**config.mk**
```make
export PLATFORM = ihp-sg13g2
export DESIGN_NAME = float_to_pixel
export DESIGN_NICKNAME = d
export VERILOG_FILES = /design/src/rtl/float_to_pixel.sv
export SDC_FILE = /design/constraint.sdc
export NUM_CORES = 1
export LEC_CHECK = 0
export ABC_AREA = 1
export BUFFER_PORTS_ARGS = -buffer_cell sg13g2_buf_1
export CAP_MARGIN = 20
export CORE_ASPECT_RATIO = 0.5
export CORE_UTILIZATION = 55
export CTS_BUF_LIST = sg13g2_buf_16
export CTS_CLUSTER_SIZE = 4
export DETAILED_ROUTE_END_ITERATION = 10
export GPL_TIMING_DRIVEN = 0
export MAX_ROUTING_LAYER = Metal4
export PLACE_DENSITY = 0.78
export SYNTH_ARGS = -nofsm -noshare
export SYNTH_HDL_FRONTEND = slang
export SYNTH_SLANG_ARGS = --single-unit
```
**constraint.sdc**
```tcl
create_clock -name clk -period 2.11 [get_ports clk]
set_input_delay 0.633 -clock clk [delete_from_list [all_inputs] [get_ports clk]]
set_output_delay 0.633 -clock clk [all_outputs]
set_load 0.005 [all_outputs]
```
**src/rtl/float_to_pixel.sv**
```systemverilog
// Sequential IEEE-754 single to saturated unsigned integer / 8-bit pixel converter.
// Optional build macro ROUND_NEAREST_EN selects round-half-to-even; otherwise truncates.
module float_to_pixel (
  input  logic        clk,
  input  logic        rst,
  input  logic        in_valid,
  output logic        in_ready,
  input  logic [31:0] in_float,
  output logic        out_valid,
  input  logic        out_ready,
  output logic [31:0] out_int,
  output logic [7:0]  out_pixel,
  output logic [3:0]  out_flags
);

  localparam int unsigned DW = 32;
  localparam int unsigned CW = 5;
  localparam int unsigned FW = 4;
  localparam int unsigned EW = 8;
  localparam int unsigned MW = 23;

  localparam int unsigned FLAG_NAN   = 3;
  localparam int unsigned FLAG_OVF   = 2;
  localparam int unsigned FLAG_NEG   = 1;
  localparam int unsigned FLAG_CLAMP = 0;

  // Exponent field values: 150 means e=23 (no shift), 159 means e=32, 125 means e=-2.
  localparam logic [EW-1:0] EXP_UNITY = EW'(150);
  localparam logic [EW-1:0] EXP_OVF   = EW'(159);
  localparam logic [EW-1:0] EXP_SMALL = EW'(125);
  localparam logic [EW-1:0] EXP_INF   = '1;
  localparam logic [DW-1:0] PIX_MAX   = DW'(255);

  typedef enum logic [1:0] {
    IDLE  = 2'd0,
    SHIFT = 2'd1,
    ROUND = 2'd2,
    DONE  = 2'd3
  } state_t;

  state_t        state_q, state_d;
  logic [CW-1:0] cnt_q, cnt_d;
  logic [DW-1:0] mant_q, mant_d;
  logic          guard_q, guard_d;
  logic          sticky_q, sticky_d;
  logic          left_q, left_d;
  logic [DW-1:0] fin_q, fin_d;
  logic          pend_q, pend_d;
  logic          in_ready_q, in_ready_d;
  logic          out_valid_q, out_valid_d;
  logic [DW-1:0] out_int_q, out_int_d;
  logic [FW-1:0] out_flags_q, out_flags_d;

  logic          sgn;
  logic [EW-1:0] exp_f;
  logic [MW-1:0] frac;
  logic          is_nan, is_neg, is_ovf, is_small, is_special;
  logic [DW-1:0] spec_int;
  logic [FW-1:0] spec_flags;
  logic [DW-1:0] round_val;

  assign sgn   = fin_q[DW-1];
  assign exp_f = fin_q[DW-2:MW];
  assign frac  = fin_q[MW-1:0];

  // Classify the captured float; nan beats negative beats overflow.
  always_comb begin
    is_nan     = (exp_f == EXP_INF) && (frac != '0);
    is_neg     = !is_nan && sgn && ((exp_f != '0) || (frac != '0));
    is_ovf     = !is_nan && !is_neg && ((exp_f == EXP_INF) || (exp_f >= EXP_OVF));
    is_small   = (exp_f <= EXP_SMALL);
    is_special = is_nan || is_neg || is_ovf || is_small || sgn;
    spec_int   = is_ovf ? '1 : '0;
    spec_flags = '0;
    spec_flags[FLAG_NAN]   = is_nan;
    spec_flags[FLAG_OVF]   = is_ovf;
    spec_flags[FLAG_NEG]   = is_neg;
    spec_flags[FLAG_CLAMP] = is_ovf;
  end

  // Rounding applied in ROUND using the accumulated guard/sticky bits.
`ifdef ROUND_NEAREST_EN
  logic round_up;
  always_comb begin
    round_up  = guard_q && (sticky_q || mant_q[0]);
    round_val = mant_q + DW'(round_up);
  end
`else
  always_comb begin
    round_val = mant_q;
  end
`endif

  always_comb begin
    state_d     = state_q;
    cnt_d       = cnt_q;
    mant_d      = mant_q;
    guard_d     = guard_q;
    sticky_d    = sticky_q;
    left_d      = left_q;
    fin_d       = fin_q;
    pend_d      = pend_q;
    out_int_d   = out_int_q;
    out_flags_d = out_flags_q;

    case (state_q)
      IDLE: begin
        // A captured float is decoded the cycle after it is accepted.
        if (pend_q) begin
          pend_d = 1'b0;
          if (is_special) begin
            out_int_d   = spec_int;
            out_flags_d = spec_flags;
            state_d     = DONE;
          end else begin
            mant_d   = DW'({1'b1, frac});
            guard_d  = 1'b0;
            sticky_d = 1'b0;
            left_d   = (exp_f > EXP_UNITY);
            cnt_d    = (exp_f > EXP_UNITY) ? CW'(exp_f - EXP_UNITY) : CW'(EXP_UNITY - exp_f);
            state_d  = (exp_f == EXP_UNITY) ? ROUND : SHIFT;
          end
        end else if (in_valid && in_ready_q) begin
          fin_d  = in_float;
          pend_d = 1'b1;
        end
      end
      SHIFT: begin
        if (left_q) begin
          mant_d = mant_q << 1;
        end else begin
          mant_d   = mant_q >> 1;
          guard_d  = mant_q[0];
          sticky_d = sticky_q | guard_q;
        end
        cnt_d = cnt_q - CW'(1);
        if (cnt_q == CW'(1)) begin
          state_d = ROUND;
        end
      end
      ROUND: begin
        out_int_d               = round_val;
        out_flags_d             = '0;
        out_flags_d[FLAG_CLAMP] = (round_val > PIX_MAX);
        state_d                 = DONE;
      end
      DONE: begin
        if (out_ready) begin
          state_d = IDLE;
        end
      end
      default: begin
        state_d = IDLE;
      end
    endcase

    in_ready_d  = (state_d == IDLE) && !pend_d;
    out_valid_d = (state_d == DONE);
  end

  always_ff @(posedge clk) begin
    if (rst) begin
      state_q     <= IDLE;
      cnt_q       <= '0;
      mant_q      <= '0;
      guard_q     <= 1'b0;
      sticky_q    <= 1'b0;
      left_q      <= 1'b0;
      fin_q       <= '0;
      pend_q      <= 1'b0;
      in_ready_q  <= 1'b0;
      out_valid_q <= 1'b0;
      out_int_q   <= '0;
      out_flags_q <= '0;
    end else begin
      state_q     <= state_d;
      cnt_q       <= cnt_d;
      mant_q      <= mant_d;
      guard_q     <= guard_d;
      sticky_q    <= sticky_d;
      left_q      <= left_d;
      fin_q       <= fin_d;
      pend_q      <= pend_d;
      in_ready_q  <= in_ready_d;
      out_valid_q <= out_valid_d;
      out_int_q   <= out_int_d;
      out_flags_q <= out_flags_d;
    end
  end

  assign in_ready  = in_ready_q;
  assign out_valid = out_valid_q;
  assign out_int   = out_int_q;
  assign out_flags = out_flags_q;
  assign out_pixel = (out_int_q > PIX_MAX) ? 8'hFF : out_int_q[7:0];

endmodule

```
**ihp-sg13g2_excerpts/config.mk**
```make
# Some lines of ihp-sg13g2/config.mk
# A value set with ?= is a default, which the design's own settings replace.
export DONT_USE_CELLS += \
sg13g2_lgcp_1 \
sg13g2_sighold \
sg13g2_slgcp_1 \
sg13g2_dfrbp_2
export IO_PLACER_V ?= Metal2
export IO_PLACER_H ?= Metal3
export MIN_ROUTING_LAYER    ?= Metal2
export MAX_ROUTING_LAYER    ?= Metal5
```
**ihp-sg13g2_excerpts/tech.lef**
```lef
# Some lines of ihp-sg13g2/lef/sg13g2_tech.lef
LAYER Metal1
  TYPE ROUTING ;
  DIRECTION HORIZONTAL ;
  PITCH 0.42 ;
  WIDTH 0.16 ;
END Metal1
LAYER Metal2
  TYPE ROUTING ;
  DIRECTION VERTICAL ;
  PITCH 0.48 ;
  WIDTH 0.20 ;
END Metal2
LAYER Metal3
  TYPE ROUTING ;
  DIRECTION HORIZONTAL ;
  PITCH 0.42 ;
  WIDTH 0.20 ;
END Metal3
LAYER Metal4
  TYPE ROUTING ;
  DIRECTION VERTICAL ;
  PITCH 0.48 ;
  WIDTH 0.20 ;
END Metal4
LAYER Metal5
  TYPE ROUTING ;
  DIRECTION HORIZONTAL ;
  PITCH 0.42 ;
  WIDTH 0.20 ;
END Metal5
# Some lines of ihp-sg13g2/lef/sg13g2_stdcell.lef
SITE CoreSite
  CLASS CORE ;
  SIZE 0.48 BY 3.78 ;
END CoreSite
```
**ihp-sg13g2_excerpts/setRC.tcl**
```tcl
# Some lines of ihp-sg13g2/setRC.tcl
# Resistance in kohm and capacitance in pF, per um of wire. Final timing uses extracted values instead.
set_layer_rc -layer Metal2 -resistance 2.53519E-03 -capacitance 1.69121E-04
set_layer_rc -layer Metal3 -resistance 1.54329E-03 -capacitance 1.82832E-04
set_layer_rc -layer Metal4 -resistance 6.31424E-04 -capacitance 1.66454E-04
set_layer_rc -layer Metal5 -resistance 6.84051E-04 -capacitance 8.57431E-05
set_wire_rc -signal -resistance 2.07259E-03 -capacitance 1.73072E-04
set_wire_rc -clock -resistance 2.48603E-03 -capacitance 1.44812E-04
```
**ihp-sg13g2_excerpts/cells.lib**
```liberty
/* An excerpt, not the whole library; the values are those that the flow read. It holds, for a
   selection of cell families, the type with the most instances after synthesis of the first run. It
   also covers part of the worst setup path after synthesis of the first run. Delay tables are given
   for some arcs of that path, cut to the rows and columns near its slews and loads. Further tables
   are examples, with their first few index points only. Other cells, attributes and tables are
   omitted. */
/* ihp-sg13g2/lib/sg13g2_stdcell_typ_1p20V_25C.lib */
library (sg13g2_stdcell_typ_1p20V_25C) {
  delay_model : table_lookup;
  capacitive_load_unit (1,pf);
  leakage_power_unit : "1pW";
  time_unit : "1ns";
  voltage_unit : "1V";
  nom_temperature : 25;
  nom_voltage : 1.2;
  operating_conditions (sg13g2_stdcell_typ_1p20V_25C) {
    process : 1;
    temperature : 25;
    voltage : 1.2;
  }
  lu_table_template (TIMING_DELAY_7x7ds1) {
    variable_1 : input_net_transition;
    variable_2 : total_output_net_capacitance;
  }
  power_lut_template (passive_POWER_7x1ds1) {
    variable_1 : input_transition_time;
  }
  cell (sg13g2_a21oi_1) {
    area : 9.072;
    cell_leakage_power : 114.477;
    pin (Y) {
      direction : "output";
      function : "!((A1*A2)+B1)";
    }
    pin (A1) {
      direction : "input";
      capacitance : 0.00301392;
      rise_capacitance : 0.00298592;
      fall_capacitance : 0.00304192;
    }
    pin (A2) {
      direction : "input";
      capacitance : 0.00304949;
      rise_capacitance : 0.00309582;
      fall_capacitance : 0.00300316;
    }
    pin (B1) {
      direction : "input";
      capacitance : 0.00287829;
      rise_capacitance : 0.0029488;
      fall_capacitance : 0.00280779;
    }
  }
  cell (sg13g2_dfrbpq_1) {
    area : 48.9888;
    cell_leakage_power : 510.516;
    pin (Q) {
      direction : "output";
      function : "IQ";
      timing () {
        related_pin : "CLK";
        timing_sense : non_unate;
        timing_type : rising_edge;
        cell_fall (TIMING_DELAY_7x7ds1) {
          index_1 ("0.0186, 0.0966");
          index_2 ("0.001, 0.0234, 0.039");
          values ( \
            "0.154285, 0.209118, 0.243731", \
            "0.191894, 0.246853, 0.281603" \
          );
        }
      }
    }
    pin (CLK) {
      direction : "input";
      capacitance : 0.00276968;
      rise_capacitance : 0.00296935;
      fall_capacitance : 0.00253673;
      internal_power () {
        rise_power (passive_POWER_7x1ds1) {
          index_1 ("0.0186, 0.0966, 0.174");
          values ( \
            "0.0110468, 0.0106605, 0.0106869" \
          );
        }
      }
    }
    pin (D) {
      direction : "input";
      capacitance : 0.00141962;
      rise_capacitance : 0.00140953;
      fall_capacitance : 0.00142972;
    }
    pin (RESET_B) {
      direction : "input";
      capacitance : 0.00508666;
      rise_capacitance : 0.00509659;
      fall_capacitance : 0.00507838;
    }
    ff (IQ,IQN) {
      clear : "RESET_B'";
      clocked_on : "CLK";
      next_state : "D";
    }
  }
  cell (sg13g2_inv_1) {
    area : 5.4432;
    cell_leakage_power : 63.0032;
    pin (Y) {
      direction : "output";
      function : "!(A)";
    }
    pin (A) {
      direction : "input";
      capacitance : 0.00286745;
      rise_capacitance : 0.0029192;
      fall_capacitance : 0.00281571;
    }
  }
  cell (sg13g2_nand2_1) {
    area : 7.2576;
    cell_leakage_power : 81.2456;
    pin (Y) {
      direction : "output";
      function : "!(A*B)";
    }
    pin (A) {
      direction : "input";
      capacitance : 0.00288593;
      rise_capacitance : 0.00292764;
      fall_capacitance : 0.00284422;
    }
    pin (B) {
      direction : "input";
      capacitance : 0.00297812;
      rise_capacitance : 0.00309603;
      fall_capacitance : 0.0028602;
    }
  }
  cell (sg13g2_nand2b_1) {
    area : 9.072;
    pin (Y) {
      direction : "output";
      function : "!(!A_N*B)";
      timing () {
        related_pin : "B";
        timing_sense : negative_unate;
        timing_type : combinational;
        cell_fall (TIMING_DELAY_7x7ds1) {
          index_1 ("0.174, 0.3294, 0.6408");
          index_2 ("0.001, 0.0234");
          values ( \
            "0.0754259, 0.198831", \
            "0.0940075, 0.24977", \
            "0.118875, 0.329258" \
          );
        }
      }
    }
    pin (A_N) {
      direction : "input";
      capacitance : 0.00224218;
      rise_capacitance : 0.0022721;
      fall_capacitance : 0.00221226;
    }
    pin (B) {
      direction : "input";
      capacitance : 0.00302537;
      rise_capacitance : 0.00314371;
      fall_capacitance : 0.00290704;
    }
  }
  cell (sg13g2_nor2_1) {
    area : 7.2576;
    pin (Y) {
      direction : "output";
      function : "!(A+B)";
      timing () {
        related_pin : "B";
        timing_sense : negative_unate;
        timing_type : combinational;
        cell_rise (TIMING_DELAY_7x7ds1) {
          index_1 ("0.0186, 0.0966, 0.174");
          index_2 ("0.0234, 0.039");
          values ( \
            "0.167884, 0.257977", \
            "0.203188, 0.293381", \
            "0.236449, 0.327929" \
          );
        }
      }
    }
    pin (A) {
      direction : "input";
      capacitance : 0.00304068;
      rise_capacitance : 0.00301218;
      fall_capacitance : 0.00306918;
    }
    pin (B) {
      direction : "input";
      capacitance : 0.00291906;
      rise_capacitance : 0.00299277;
      fall_capacitance : 0.00284534;
    }
  }
  cell (sg13g2_nor4_1) {
    area : 10.8864;
    pin (Y) {
      direction : "output";
      function : "!(A+B+C+D)";
      timing () {
        related_pin : "A";
        timing_sense : negative_unate;
        timing_type : combinational;
        cell_rise (TIMING_DELAY_7x7ds1) {
          index_1 ("0.0186, 0.0966");
          index_2 ("0.001, 0.0234");
          values ( \
            "0.11587, 0.382602", \
            "0.141161, 0.408673" \
          );
        }
      }
    }
    pin (A) {
      direction : "input";
      capacitance : 0.00298675;
      rise_capacitance : 0.0029524;
      fall_capacitance : 0.00302109;
    }
    pin (B) {
      direction : "input";
      capacitance : 0.003003;
      rise_capacitance : 0.00299387;
      fall_capacitance : 0.00301212;
    }
    pin (C) {
      direction : "input";
      capacitance : 0.00297233;
      rise_capacitance : 0.00298617;
      fall_capacitance : 0.00295848;
    }
    pin (D) {
      direction : "input";
      capacitance : 0.00283259;
      rise_capacitance : 0.00292446;
      fall_capacitance : 0.00274073;
    }
  }
}
```
== After elaboration in Yosys (flattened, before gate mapping) ==
Index checks and enable logic that the tools add are counted.
Operators by class
  add/subtract/negate cells: 3
  multipliers: 0
  divide/modulo/power cells: 0
  $lt $le $gt $ge: 5
  eq/ne operators: 10
  shift-type cells: 0
  mux-type cells: 25
  bitwise logic cells: 2
  reductions and logical operators: 26
Operators by type and width (number)
  32-bit two-way mux: 6
  32-bit one-hot mux with 2 select lines: 2
  32-bit by 8-bit > comparator with 1-bit output (second input constant): 2
  23-bit nonzero test: 1
  8-bit equality test (second input constant): 2
  5-bit two-way mux: 3
  3-bit AND reduction: 4
  2-bit two-way mux: 5
  5-bit one-hot mux with 2 select lines: 1
  8-bit greater-or-equal comparator (second input constant): 1
  8-bit > comparator (second input constant): 1
  8-bit by 7-bit <= comparator with 1-bit output (second input constant): 1
  4-bit two-way mux: 2
  8-bit two-way mux: 1
  2-bit one-hot mux with 4 select lines: 1
  4-bit one-hot mux with 2 select lines: 1
  8-bit nonzero test: 1
  1-bit logical AND: 7
  2-bit equality test (second input constant): 3
  1-bit logical OR: 6
  2-bit inequality test (second input constant): 3
  5-bit by 1-bit equality test with 1-bit output (second input constant): 1
  5-bit by 1-bit subtractor with 5-bit output (second input constant): 1
  5-bit subtractor (first input constant): 1
  7 further kinds: 14
Word-level totals
  register bits: 111
  latch bits: 0
  memory bits (writable): 0
  bits in read-only memories: 0
  input bits: 36
  output and inout bits: 46
  logic and storage cells: 81
  memories kept: 0

== Depth between registers and ports, before layout ==
Gate-level depths: netlist of the first run.
  word-level depth: 16
  mapped depth: 15
  mapped depth without buffers: 13

== Least setup slack after synthesis of the first run ==
Ideal clock, no wire load.
  kind: reg2out
  from: register out_int_q[9] (netlist: out_int[9])
  to: output out_pixel[0]
  arrival time: 0.769 ns
  required time: 1.477 ns
  slack: 0.708 ns
  cell stages (with the launch flop): 5
  path buffers: 0
  path through: dfrbpq_1 nor4_1 nand4_1 nor2_1 nand2b_1
On the way
  cells in the longest elaborated chain, start to end: 2
Ends and longest elaborated chain
  start, declared: line 51  | logic [DW-1:0] out_int_q, out_int_d;
  start signal, assigned: line 186  | out_int_q <= out_int_d;
  32-bit by 8-bit > comparator with 1-bit output: line 195  | assign out_pixel = (out_int_q > PIX_MAX) ? 8'hFF : out_int_q[7:0];
  8-bit two-way mux: line 195
  end, declared: line 12  | output logic [7:0] out_pixel,
Every way passes these cells.

== Worst setup path in the final report of the first run ==
  from: register fin_q[9]
  to: register mant_q[21]
On the way
  cells in the longest elaborated chain, start to end: 13
  elaborated cells between the ends (all ways): 15
  those cells by class: 1 x eq/ne; 14 x reduce/logical
Ends and longest elaborated chain
  start, declared: line 47  | logic [DW-1:0] fin_q, fin_d;
  start signal, assigned: line 182  | fin_q <= fin_d;
  23-bit nonzero test (*): line 68, 69
  1-bit logical AND: line 68  | is_nan = (exp_f == EXP_INF) && (frac != '0);
  1-bit zero test: line 69, 70
  1-bit logical AND (2 in series): line 69  | is_neg = !is_nan && sgn && ((exp_f != '0) || (frac != '0));
  1-bit zero test: line 70  | is_ovf = !is_nan && !is_neg && ((exp_f == EXP_INF) || (exp_f >= EXP_OVF));
  1-bit logical AND (2 in series): line 70
  1-bit logical OR (*) (3 in series): line 72  | is_special = is_nan || is_neg || is_ovf || is_small || sgn;
  2-bit inequality test (no source line) (*)
  3-bit AND reduction (no source line) (*)
  end signal, assigned: line 178  | mant_q <= mant_d;
  end, declared: line 43  | logic [DW-1:0] mant_q, mant_d;
Mark *: on every way between the ends. The rest lies on a longest branch, timed or not.
A chain may end at the register's enable or synchronous reset.

== Use of the excerpt's cells after synthesis of the first run ==
Cells by type
  nand2_1: number 146, area of all instances 1059.6 µm²
  dfrbpq_1: number 111, area of all instances 5437.8 µm²
  a21oi_1: number 104, area of all instances 943.5 µm²
  inv_1: number 72, area of all instances 391.9 µm²
  nor2_1: number 23, area of all instances 166.9 µm²
  nor4_1: number 12, area of all instances 130.6 µm²
  nand2b_1: number 11, area of all instances 99.8 µm²
  other types (25): number 319, area of all instances 3687.8 µm²
  total: number 798, area of all instances 11918.0 µm²

== Worst setup path after synthesis of the first run, arc by arc ==
Ideal clock, no wire load.
Launch
  kind: reg2out
  launch clock arrival: 0.0000 ns
Arcs
  dfrbpq_1: timing arc CLK -> Q, edge in and out rise -> fall, input slew 0.0000 ns, load capacitance 0.0135 pF, cell delay 0.1759 ns, arrival at the output 0.1759 ns
  nor4_1: timing arc A -> Y, edge in and out fall -> rise, input slew 0.0503 ns, load capacitance 0.0031 pF, cell delay 0.1514 ns, arrival at the output 0.3273 ns
  nand4_1: timing arc D -> Y, edge in and out rise -> fall, input slew 0.1179 ns, load capacitance 0.0028 pF, cell delay 0.1287 ns, arrival at the output 0.4560 ns
  nor2_1: timing arc B -> Y, edge in and out fall -> rise, input slew 0.0840 ns, load capacitance 0.0252 pF, cell delay 0.2076 ns, arrival at the output 0.6636 ns
  nand2b_1: timing arc B -> Y, edge in and out rise -> fall, input slew 0.2230 ns, load capacitance 0.0050 pF, cell delay 0.1051 ns, arrival at the output 0.7688 ns
At the end point
  arrival time: 0.7688 ns
  required time: 1.4770 ns
  slack: 0.7082 ns

==> metrics list, run 1 <==
* Outcome: finished with violations
- The final reports fail on fanout limit.
- Worst Hold Endpoint: out_flags[2]
- CP Launch Type: flop
- The number of different library cells used by synthesis comes to 32.
* Critical Path Sink Type: flop
* Y dimension of the die: 139.1 microns
- Class of the worst hold path: reg2reg
- The clock passes through at most 2 buffers.
- After detailed placement, the design holds a cell count of 1038.
- Actual slew at the worst max-slew pin: 0.3040 ns
- Summing the areas of all xor and xnor instances in the mapped netlist gives 0.1218% of the synthesized area.
- The clock period could shrink to 1.898 ns.
- After clock tree synthesis, the flow added hold-fix buffers numbering 0.
* Max-fanout violation count: 1
- IR analysis of the VDD net gives a maximum drop of 13580 uV.
- In this run the remaining antenna-violating nets after routing total 0.
- At the placement stage, the worst setup path has a slack of 0.2569 ns.
- Initial DRC count: 347
- The worst hold path was traced through 2 stages.
- The total area inside the core boundary comes to 21210 sq um.
* Final Hold Fails: 0
- Routed len/inst: 23.46 microns
- Row generation in the floorplan step produced 27 rows.
- In this run, synthesis produced a sequential element count of 111.
- Worst-path fanout max: 8
* Initial cell density of the core: 56.19%
- During tapcell insertion the tool placed 0 well taps.
- Max-slew violation total from the final report: 0
- After detailed routing, the number of remaining DRC violations is 0.
- The number of antenna violations at the first check in global routing came to 0.
- The H-tree generated during clock tree synthesis spans 4 levels.
- The tree is rooted in a buf_16.
- The library cell used most frequently in the layout, excluding fill and tap cells, is buf_1.
- Clock-pin slew reported for the worst setup and hold paths after clock tree synthesis: 0.03 ns
* DIE AREA: 33830 sq um
- Dividing the synthesized area by the synthesized cell count gives 14.94 sq um.
- The filler cells instantiated in the layout total 1089.
* I/O pins: 82
- Synthesized-area fraction occupied by and/or/nand/nor cells: 24.07%
- The area growth from synthesis to layout is 21.16%.
- Excluding fillers, the count of instances in the completed layout stands at 1056.
- TritonCTS built the clock tree.
- Clock latency of the later-clocked register in the worst-skew pair: 0.22 ns
* PD cells: 495.7 nW/um^2
- Across the routed clock network, the largest skew measured is 0.004874 ns.
* Worst Hold Launch: out_flags[2]
- Summing the areas of all compound-gate instances in the mapped netlist gives 19.14% of the synthesized area.
- Share of cells above drive strength 1: 16.76%
- Across all setup checks in the final design, the least slack found is 0.2123 ns.
* Warning count from the yosys run: 1
- For flop-to-flop paths, the worst setup slack is 0.21 ns.
* Number of I/O port buffers: 80
- Headroom to the max-slew limit: 87.88%
- Inserted Diodes: 0
* Dominant combinational cell family by area after synthesis: simple AND/OR/NAND/NOR gates
- Setup repair after global routing left no endpoint under its margin.
- Via count: 5877
- After legalization and detailed placement, the total HPWL measured 20450 microns.
- Achievable frequency: 527.0 MHz
- Reported leakage power: 0.5013 uW
* Wire length of the first global-routing pass: 39230 microns
- For the worst setup path, the data required time is 2.20 ns.
- Total Neg Setup Slack: 0 ns
- Setup violations remaining at the end of the flow were counted as 0.
* Number of global-route vias before repair: 6265
- In this run the critical register-to-register path is launched from fin_q[9].
- Aggregate global-route resource usage: 13.78%
- Number of nets in the layout: 1093
- Pin count of the biggest net entering global routing: 17
* Data arrival time of the critical path: 1.98 ns
* Worst setup path class: reg2reg
- The mapped netlist covers 11920 sq um.
- The number of clock buffers added by TritonCTS is 17.
- Horizontal extent of the die: 243.2 microns
* Total overflow reported by the global router: 0
- Routability-driven placement finished with a final weighted congestion of 0.6245.
- Across the run, the number of max-cap violations was 0.
- Mux share of post-synthesis cell area: 0%
- Before antenna repair, the detailed router went through 5 iterations.
- The worst register-to-register path ends at mant_q[21].
- Dividing the detail-routed via count by the number of cells gives 5.565.
- Sequential elements use 45.63% of the synthesized area.
- Total number of clock tree sinks: 111
- The cell count after synthesis came out at 798.
* Top library cells by usage in the layout, fill and taps aside: buf_1, nand2_1, dfrbpq_1, tiehi, a21oi_1
- Portion of the clock cycle consumed by the worst path in the final layout: 89.94%
* Worst reg-to-reg path cell count: 15
- The routed design has 24780 microns of wire.
critical path, stage by stage (launching register included):
cell	delay (ns)
dfrbpq_1	0.20
nor2_1	0.09
nand2_1	0.09
nor2_2	0.06
nand2_2	0.06
nor2b_2	0.09
nand2_2	0.06
nand2_2	0.08
nand3_1	0.12
nand2_2	0.06
buf_8	0.08
buf_1	0.26
buf_8	0.15
buf_1	0.19
o21ai_1	0.09
a21oi_1	0.08
final cells by class:
class,count,area (sq um),area share [%]
clock buffer,17,771.1,5.340
buffer,54,816.5,5.654
clock inverter,1,5.443,0.03769
multi-input combinational,552,5169,35.80
inverter,80,491.7,3.405
sequential,111,5438,37.66
tie,111,805.6,5.579
timing repair buffer,130,943.5,6.533
state kept, by name, indices dropped and copies added (netlist names):
signal / flops
left_q: 1
state_q: 2
out_flags: 4
mant_q: 32
fin_q: 32
pend_q: 1
out_valid: 1
out_int: 32
cnt_q: 5
in_ready: 1
Yosys cell counts:
master    count  area, sq um
a21oi_1     104        943.5
a21oi_2      32        464.5
a22oi_1      22        238.7
and2_1        1        9.072
and2_2        1        10.89
buf_1        36        261.3
buf_16        8        362.9
buf_2         3        27.22
buf_8         7        165.1
dfrbpq_1    111         5438
inv_1        72        391.9
inv_16        1        34.47
inv_2         5        36.29
inv_4         1        10.89
inv_8         1        18.14
nand2_1     146         1060
nand2_2      82        892.7
nand2b_1     11        99.79
nand3_1      18        163.3
nand3b_1      2        25.40
nand4_1       2        21.77
nor2_1       23        166.9
nor2_2       13        141.5
nor2b_1       2        18.14
nor2b_2       1        12.70
nor3_1        5        45.36
nor3_2        3        48.99
nor4_1       12        130.6
nor4_2        1        21.77
o21ai_1      70        635.0
tiehi         1        7.258
xor2_1        1        14.52
routing by layer:
| metal | routed length [microns] | vias to the layer above | GRT usage, % |
|---|---|---|---|
| Metal1 | - | 3112 | - |
| Metal4 | 958 | 0 | 0.3242 |
| Metal3 | 12150 | 154 | 17.62 |
| Metal2 | 11670 | 2611 | 22.37 |
| Metal5 | 0 | - | - |
report_power, final:
group / switching [uW] / internal (uW) / total (uW)
clock network: 593 / 1160 / 1760
registers: 258 / 3350 / 3610
logic: 1040 / 753 / 1790
total: 1890 / 5270 / 7160
how the worst max path moves through the flow:
stage / from / endpoint / slack, ns / depth (start not counted)
final: fin_q[9] / mant_q[21] / 0.21 / 15
after CTS: out_int[9] / out_pixel[5] / 0.09 / 5
after floorplan: out_int[9] / out_pixel[0] / 0.71 / 4
after global routing: fin_q[9] / cnt_q[1] / 0.02 / 15
after detailed placement: fin_q[14] / mant_q[21] / 0.26 / 15
after global placement: out_int[9] / out_pixel[1] / 0.37 / 5
timing repair:
action,CTS,global route
setup buffers,0,0
gates resized for setup,0,1
setup endpoints to repair,0,8
logic make-up (layout without fill, tap and decap cells):
family	count (synthesis)	in the layout
buffers and inverters	134	282
AO/OA/AOI/OAI	228	228
XOR/XNOR	1	1
AND/OR/NAND/NOR	323	323
other	1	111
flip-flops	111	111
metrics by stage:
step           total power [uW]  cell area [sq um]  hold slack, ns  utilization, %
2_1_floorplan              4854              12720          0.2751               -
4_1_cts                    7160              14440          0.2988           68.06
6_report                   7158              14440          0.2965           68.08
3_3_place_gp               5241              13300          0.2853           62.69
5_1_grt                    7478              14440          0.3109           68.08
3_5_place_dp               5398              13660          0.2898           64.40
(Power assumes the default switching activity.)
==> run 2, diff against run 1 <==
CORE_MARGIN = 20   (was default)
==> run 2 against run 1 <==
Effect of this change:
- the run still ends with fanout limit unresolved
- critical path depth unchanged
- flip-flop and latch count unchanged
- non-clock buffer count did not move
- critical path type unchanged
==> metrics list, run 2 (synthesis results as in run 1) <==
- The flow ran to the end, but the final reports show violations.
* Failing checks: fanout limit
- The routed length on Metal2 is 12470 microns (+6.9%).
* Initial DRC count: 336 (-3.2%)
* Setup repair after global routing missed its margin: no
- The clock tree skew after final layout came to 0.01129 ns (+0.006412 ns).
- The largest net degree at the start of global routing came to 17 (unchanged).
- Post-route worst hold slack: 0.2958 ns (-0.0006490 ns)
- The Metal2 layer usage reported by global route came to 20.98% (-1.4 points).
- The minimum setup slack among reg-to-reg paths was 0.19 ns (-0.02 ns).
* Setup Fix Bufs, Post-CTS: 0 (unchanged)
- Hold buffers post-CTS: 0 (unchanged)
- CP Launch Type: flop
* Routed len/inst: 24.28 microns (+3.5%)
* Max-fanout violation count: 1 (unchanged)
- The slew at the pin with the worst max-slew slack is 0.3327 ns (+0.02876 ns).
- The maximum resistive drop on vdd is 11300 uV (-17%).
- The total CTS buffers was 17 (unchanged).
- The worst hold path belongs to the class reg2reg.
* Clock latency of the later-clocked register in the worst-skew pair: 0.22 ns (about the same)
- Destination of the worst register-to-register timing path: mant_q[11]
- The count of nets after finishing was 1093 (unchanged).
- Layout Cell Area excl Fill: 14440 sq um (unchanged)
- The share of cells above drive strength 1 came to 16.76% (unchanged).
- The count of endpoints failing hold in the final timing report came to 0 (unchanged).
- The number of rows in the core area is 26 (-3.7%).
- The ratio of final minimum period to clock period came to 91.00% (+1.1 points).
- Layout-stage area growth over the synthesis result: 21.16% (unchanged)
* Number of instances resized during post-cts repair: 0 (unchanged)
- The die width was 248.2 microns (+2.1%).
* Bufs on Longest Clock Path: 2 (unchanged)
* Max-cap violation count: 0 (unchanged)
* Placement Cell Area: 13650 sq um (about the same)
- Residual DRC count: 0 (unchanged)
- The arrival time of the worst setup path came to 2.00 ns (+0.02 ns).
- The total length of routed Metal3 wires was 12610 microns (+3.8%).
* Setup violators final: 0 (unchanged)
* CTS Root Buffer Type: buf_16
- Share of the core filled with cells in the final layout: 70.70% (+2.6 points)
* Max-slew violation total from the final report: 0 (unchanged)
* Worst Hold Depth: 2 (unchanged)
- The post-detailed-route via-to-cell ratio came to 5.601 (+0.65%).
- The antenna diode count is 0 (unchanged).
- Total Neg Setup Slack: 0 ns (unchanged)
- Detail Route Antenna Nets: 0 (unchanged)
- Reported leakage power: 0.4602 uW (-8.2%)
- Worst setup margin: 0.1898 ns (-0.02250 ns)
- The total wire length after detailed routing is 25640 microns (+3.5%).
- Worst reg-to-reg path cell count: 15 (unchanged)
- The clock period minus worst slack came to 1.920 ns (+0.02250 ns).
- The via count of the first global-routing pass was 6097 (-2.7%).
* Worst-path fanout max: 8 (unchanged)
* Aggregate global-route resource usage: 12.97% (-0.81 points)
- The global routing stage identified its most utilized layer as Metal2.
- Critical register-to-register path startpoint: fin_q[14]
* CTS tree: done
- Global placer's final weighted congestion: 0.6511 (+4.3%)
- Number of optimization iterations in the first detailed-route pass: 4 (-1)
- Routed wl Metal4: 556 microns (-42%)
- STA classifies the critical path endpoint as a flop.
- Total overflow reported by the global router: 0 (unchanged)
- Core area: 20430 sq um (-3.7%)
* Y dimension of the die: 144.1 microns (+3.6%)
- The global-route wire length before repair was 39540 microns (+0.77%).
- Required time at the endpoint of the critical path: 2.19 ns (about the same)
- The starting utilization of the core area was 58.35% (+2.2 points).
- The count of boundary I/O pins is 82 (unchanged).
* Antenna violations before repair: 0 (unchanged)
- The worst hold path terminates at out_flags[1].
* PD cells: 497.9 nW/um^2 (+0.44%)
- Metal3 demand-to-capacity share in global routing: 16.84% (-0.78 points)
* Headroom to the max-slew limit: 86.73% (-1.1 points)
- The setup slack after placement is 0.2316 ns (-0.02525 ns).
- Via count: 5915 (+0.65%)
* Top library cells by usage in the layout, fill and taps aside: buf_1, nand2_1, dfrbpq_1, tiehi, a21oi_1
- The overall die area was 35760 sq um (+5.7%).
- The Metal4 routing resource usage after global routing came to 0.04842% (-0.28 points).
- Worst Hold Launch: out_flags[1]
* Number of I/O port buffers: 80 (unchanged)
* Clock-pin slew reported for the worst setup and hold paths after clock tree synthesis: 0.03 ns (about the same)
* Total number of clock tree sinks: 111 (unchanged)
- Achievable frequency: 520.8 MHz (-1.2%)
- The setup path with the least slack is of type reg2reg.
- The count of inserted tapcells is 0 (unchanged).
- The detailed placer's ending HPWL is 20970 microns (+2.5%).
- Clock H-tree levels: 4 (unchanged)
* Most frequent standard cell in the layout excluding fill and tap cells: buf_1
[run 2: per-layer routing]
layer | part of all wire (%) | up-vias
Metal1 | - | 3110
Metal2 | 49 | 2689
Metal3 | 49 | 116
Metal4 | 2.2 | 0
Metal5 | 0 | -
[run 2: how the worst max path moves through the flow]
| stage | startpoint | endpoint | cells past startpoint |
|---|---|---|---|
| floorplan | out_int[9] | out_pixel[0] | 4 |
| global placement | out_int[9] | out_pixel[5] | 5 |
| detailed placement | fin_q[14] | mant_q[17] | 15 |
| CTS | out_int[11] | out_pixel[6] | 5 |
| global route | fin_q[14] | cnt_q[3] | 15 |
| finish | fin_q[14] | mant_q[11] | 15 |
[run 2: area by class of cell]
class / instances / area [sq um]
buffer: 54 / 816.5
sequential: 111 / 5438
inverter: 80 / 491.7
tie: 111 / 805.6
clock buffer: 17 / 771.1
multi-input combinational: 552 / 5169
clock inverter: 1 / 5.443
timing repair buffer: 130 / 943.5
fill: 1003 / 5986
[run 2: worst max-delay path, cell delays in order (launching register included)]
cell and delay [ns]:
dfrbpq_1 0.21, nor2_2 0.07, nand2_1 0.07, nor2_2 0.07, nand2_2 0.06, nor2b_2 0.09, nand2_2 0.06, nand2_2 0.07
nand3_1 0.13, nand2_2 0.06, buf_8 0.08, buf_1 0.28, buf_8 0.16, buf_1 0.17, o21ai_1 0.10, a21oi_1 0.10
[run 2: metrics by stage]
stage | instances | power, uW
global placement | 988 | 5245
finish | 1056 | 7190
detailed placement | 1037 | 5408
floorplan | 908 | 4854
global route | 1056 | 7465
CTS | 1055 | 7183
[run 2: where the power goes]
group,internal (uW),switching (uW)
Combinational,754,1060
Clock,1160,601
Sequential,3350,262
Total,5270,1920
==> run 3, diff against run 2 <==
clock period = 2 ns   (was 2.11 ns; I/O delays follow)
==> run 3 against run 2 <==
Effect of this change:
- the run still ends with fanout limit unresolved
- flip-flop and latch count did not move
- largest power group unchanged
- combinational power grew 6%
- clock power rose by 6%
- final cell count did not move
- die area stayed put
- core utilization hardly changed
- critical path depth is 10 lower
- largest cell class unchanged
- sequential power grew 5.5%
- global-route usage unchanged
- register-to-register slack better by 0.03 ns
==> metrics list, run 3 (synthesis results as in run 1) <==
- The clock net sink count came to 111 (unchanged).
* Peak supply drop: 11930 uV (+5.5%)
- The signed area change from the synthesized netlist to the final layout was 21.18% (about the same).
* Y dimension of the die: 144.1 microns (unchanged)
- Initial DRC count: 335 (-0.30%)
- Setup violators final: 0 (unchanged)
- The number of buffers added to fix hold violations after cts was 0 (unchanged).
- Based on the critical path, the design can be clocked at up to 552.1 MHz.
- Outcome: finished with violations
- Vias/cell: 5.592 (-0.17%)
- The share of total power in sequential cells is 50.3% (about the same).
- The library cells used most frequently in the layout, excluding fill and tap cells, are buf_1, nand2_1, dfrbpq_1, tiehi, a21oi_1.
* CTS Root Buffer Type: buf_16
- Final Hold Fails: 0 (unchanged)
- The global-route wire length before repair was 39540 microns (unchanged).
- DP Wirelength: 20970 microns (unchanged)
* Portion of the clock cycle consumed by the worst path in the final layout: 90.57%
- Global placer's final weighted congestion: 0.6511 (unchanged)
* Bufs on Longest Clock Path: 2 (unchanged)
* Worst setup path class: reg2out
- Share of cells above drive strength 1: 16.86% (+0.095 points)
- The worst hold path belongs to the class reg2reg.
* DIE AREA: 35760 sq um (unchanged)
* Initial cell density of the core: 58.35% (unchanged)
- Internal portion of total power: 5558 uW (+5.5%)
- Number of I/O port buffers: 80 (unchanged)
- Setup Fix Bufs, Post-CTS: 0 (unchanged)
- Clock H-tree levels: 4 (unchanged)
- Via count: 5905 (-0.17%)
- The post-route DRC violation count was 0 (unchanged).
- Aggregate global-route resource usage: 12.97% (unchanged)
- Proportion of total power due to net switching: 26.70% (about the same)
* Detail Route Antenna Nets: 0 (unchanged)
* Total overflow reported by the global router: 0 (unchanged)
- Pin count of the biggest net entering global routing: 17 (unchanged)
- Number of placement rows: 26 (unchanged)
- Actual slew at the worst max-slew pin: 0.3167 ns (-0.01608 ns)
* Horizontal extent of the die: 248.2 microns (unchanged)
- Most frequent standard cell in the layout excluding fill and tap cells: buf_1
* Reported leakage power: 0.4602 uW (about the same)
- STA classifies the critical path endpoint as a primary output.
- The number of max-fanout violations in the final report was 1 (unchanged).
- The count of nets after finishing came to 1093 (unchanged).
* Total Neg Setup Slack: 0 ns (unchanged)
- The clock tree skew after final layout was 0.01133 ns (+0.00003900 ns).
* Inserted Diodes: 0 (unchanged)
- Number of global-route vias before repair: 6097 (unchanged)
- For the finished layout, the period the worst path requires is 1.811 ns.
- TritonCTS Buffers: 17 (unchanged)
- The final hold slack was 0.2958 ns (+0.000001000 ns).
- The final max-slew violation count was 0 (unchanged).
- The largest fanout on the critical path was 8 (unchanged).
- Data arrival time of the critical path: 1.21 ns (-0.79 ns)
* Total routed wirelength: 25610 microns (-0.12%)
- The number of optimization iterations in the first detailed-route pass was 4 (unchanged).
- Failing checks: fanout limit
* CTS tree: done
* Relative contribution of the clock network to total power: 24.5% (about the same)
- The part of the power in combinational logic was 25.2% (about the same).
- The data required time of the worst path was 1.40 ns (-0.79 ns).
- Number of instances resized during post-cts repair: 0 (unchanged)
- The net switching power of the design came to 2024 uW (+5.4%).
* PD cells: 525.1 nW/um^2 (+5.5%)
- The worst setup path is launched from a flop.
- Setup repair after global routing missed its margin: no
- The area of the core came to 20430 sq um (unchanged).
- The count of boundary I/O pins came to 82 (unchanged).
- The number of maximum-capacitance constraint violations is 0 (unchanged).
- Headroom to the max-slew limit: 87.37% (+0.64 points)
* Clock latency of the later-clocked register in the worst-skew pair: 0.22 ns (about the same)
- The fill cell instance count of the final layout was 1003 (unchanged).
- Clock-pin slew reported for the worst setup and hold paths after clock tree synthesis: 0.03 ns (about the same)
- The count of inserted tapcells is 0 (unchanged).
- The number of antenna violations at the first check in global routing was 0 (unchanged).
- Routed len/inst: 24.25 microns (-0.12%)
## run 3: changes by cell type in the layout (fill, tap and decap cells not counted)
| cell | previous run | this run |
|---|---|---|
| buf_1 | 166 | 165 |
| buf_2 | 3 | 4 |
## run 3: final timing paths
path / start / endpoint / slack [ns] / cells after the start
worst max-delay path: out_int[11] / out_pixel[0] / 0.19 / 5
worst min-delay path: out_flags[1] / out_flags[1] / 0.30 / 2
worst max register to register: fin_q[14] / mant_q[11] / 0.22 / 15
worst min register to register: out_flags[1] / out_flags[1] / 0.30 / 2
## run 3: routing by layer
layer / routed length (microns) / up-vias / GRT usage (%)
Metal5: 0 / - / -
Metal4: 695 / 0 / 0.04842
Metal3: 12540 / 134 / 16.84
Metal2: 12370 / 2662 / 20.98
Metal1: - / 3109 / -
## run 3: cell type report
| cell class | count | area (sq um) | share of cell area [%] |
|---|---|---|---|
| buffer | 54 | 816.5 | 5.653 |
| clock buffer | 17 | 771.1 | 5.339 |
| clock inverter | 1 | 5.443 | 0.03769 |
| inverter | 80 | 491.7 | 3.405 |
| multi-input combinational | 552 | 5169 | 35.79 |
| sequential | 111 | 5438 | 37.65 |
| tie | 111 | 805.6 | 5.578 |
| timing repair buffer | 130 | 945.3 | 6.545 |
## run 3: power groups by stage
stage | clock network (uW) | logic (uW) | registers [uW]
floorplan | 0 | 1410 | 3710
global placement | 0 | 1710 | 3830
detailed placement | 0 | 1870 | 3830
CTS | 1880 | 1890 | 3810
global route | 1950 | 2090 | 3840
finish | 1860 | 1910 | 3810
## run 3: metrics by stage
stage	instances	total power (uW)	util (%)	setup slack, ns	area (sq um)
2_1_floorplan	908	5121	-	0.6312	12720
6_report	1056	7583	70.71	0.1886	14440
3_5_place_dp	1037	5706	66.84	0.1216	13650
4_1_cts	1055	7578	70.64	0.0007424	14430
3_3_place_gp	988	5533	65.10	0.2753	13300
5_1_grt	1056	7875	70.71	0.03936	14440
## run 3: worst max-delay path, cell delays in order, from the launching register on
cell	delay, ns
dfrbpq_1	0.19
nor4_1	0.19
nand4_1	0.21
nor2_2	0.21
nand2b_1	0.09
buf_1	0.09
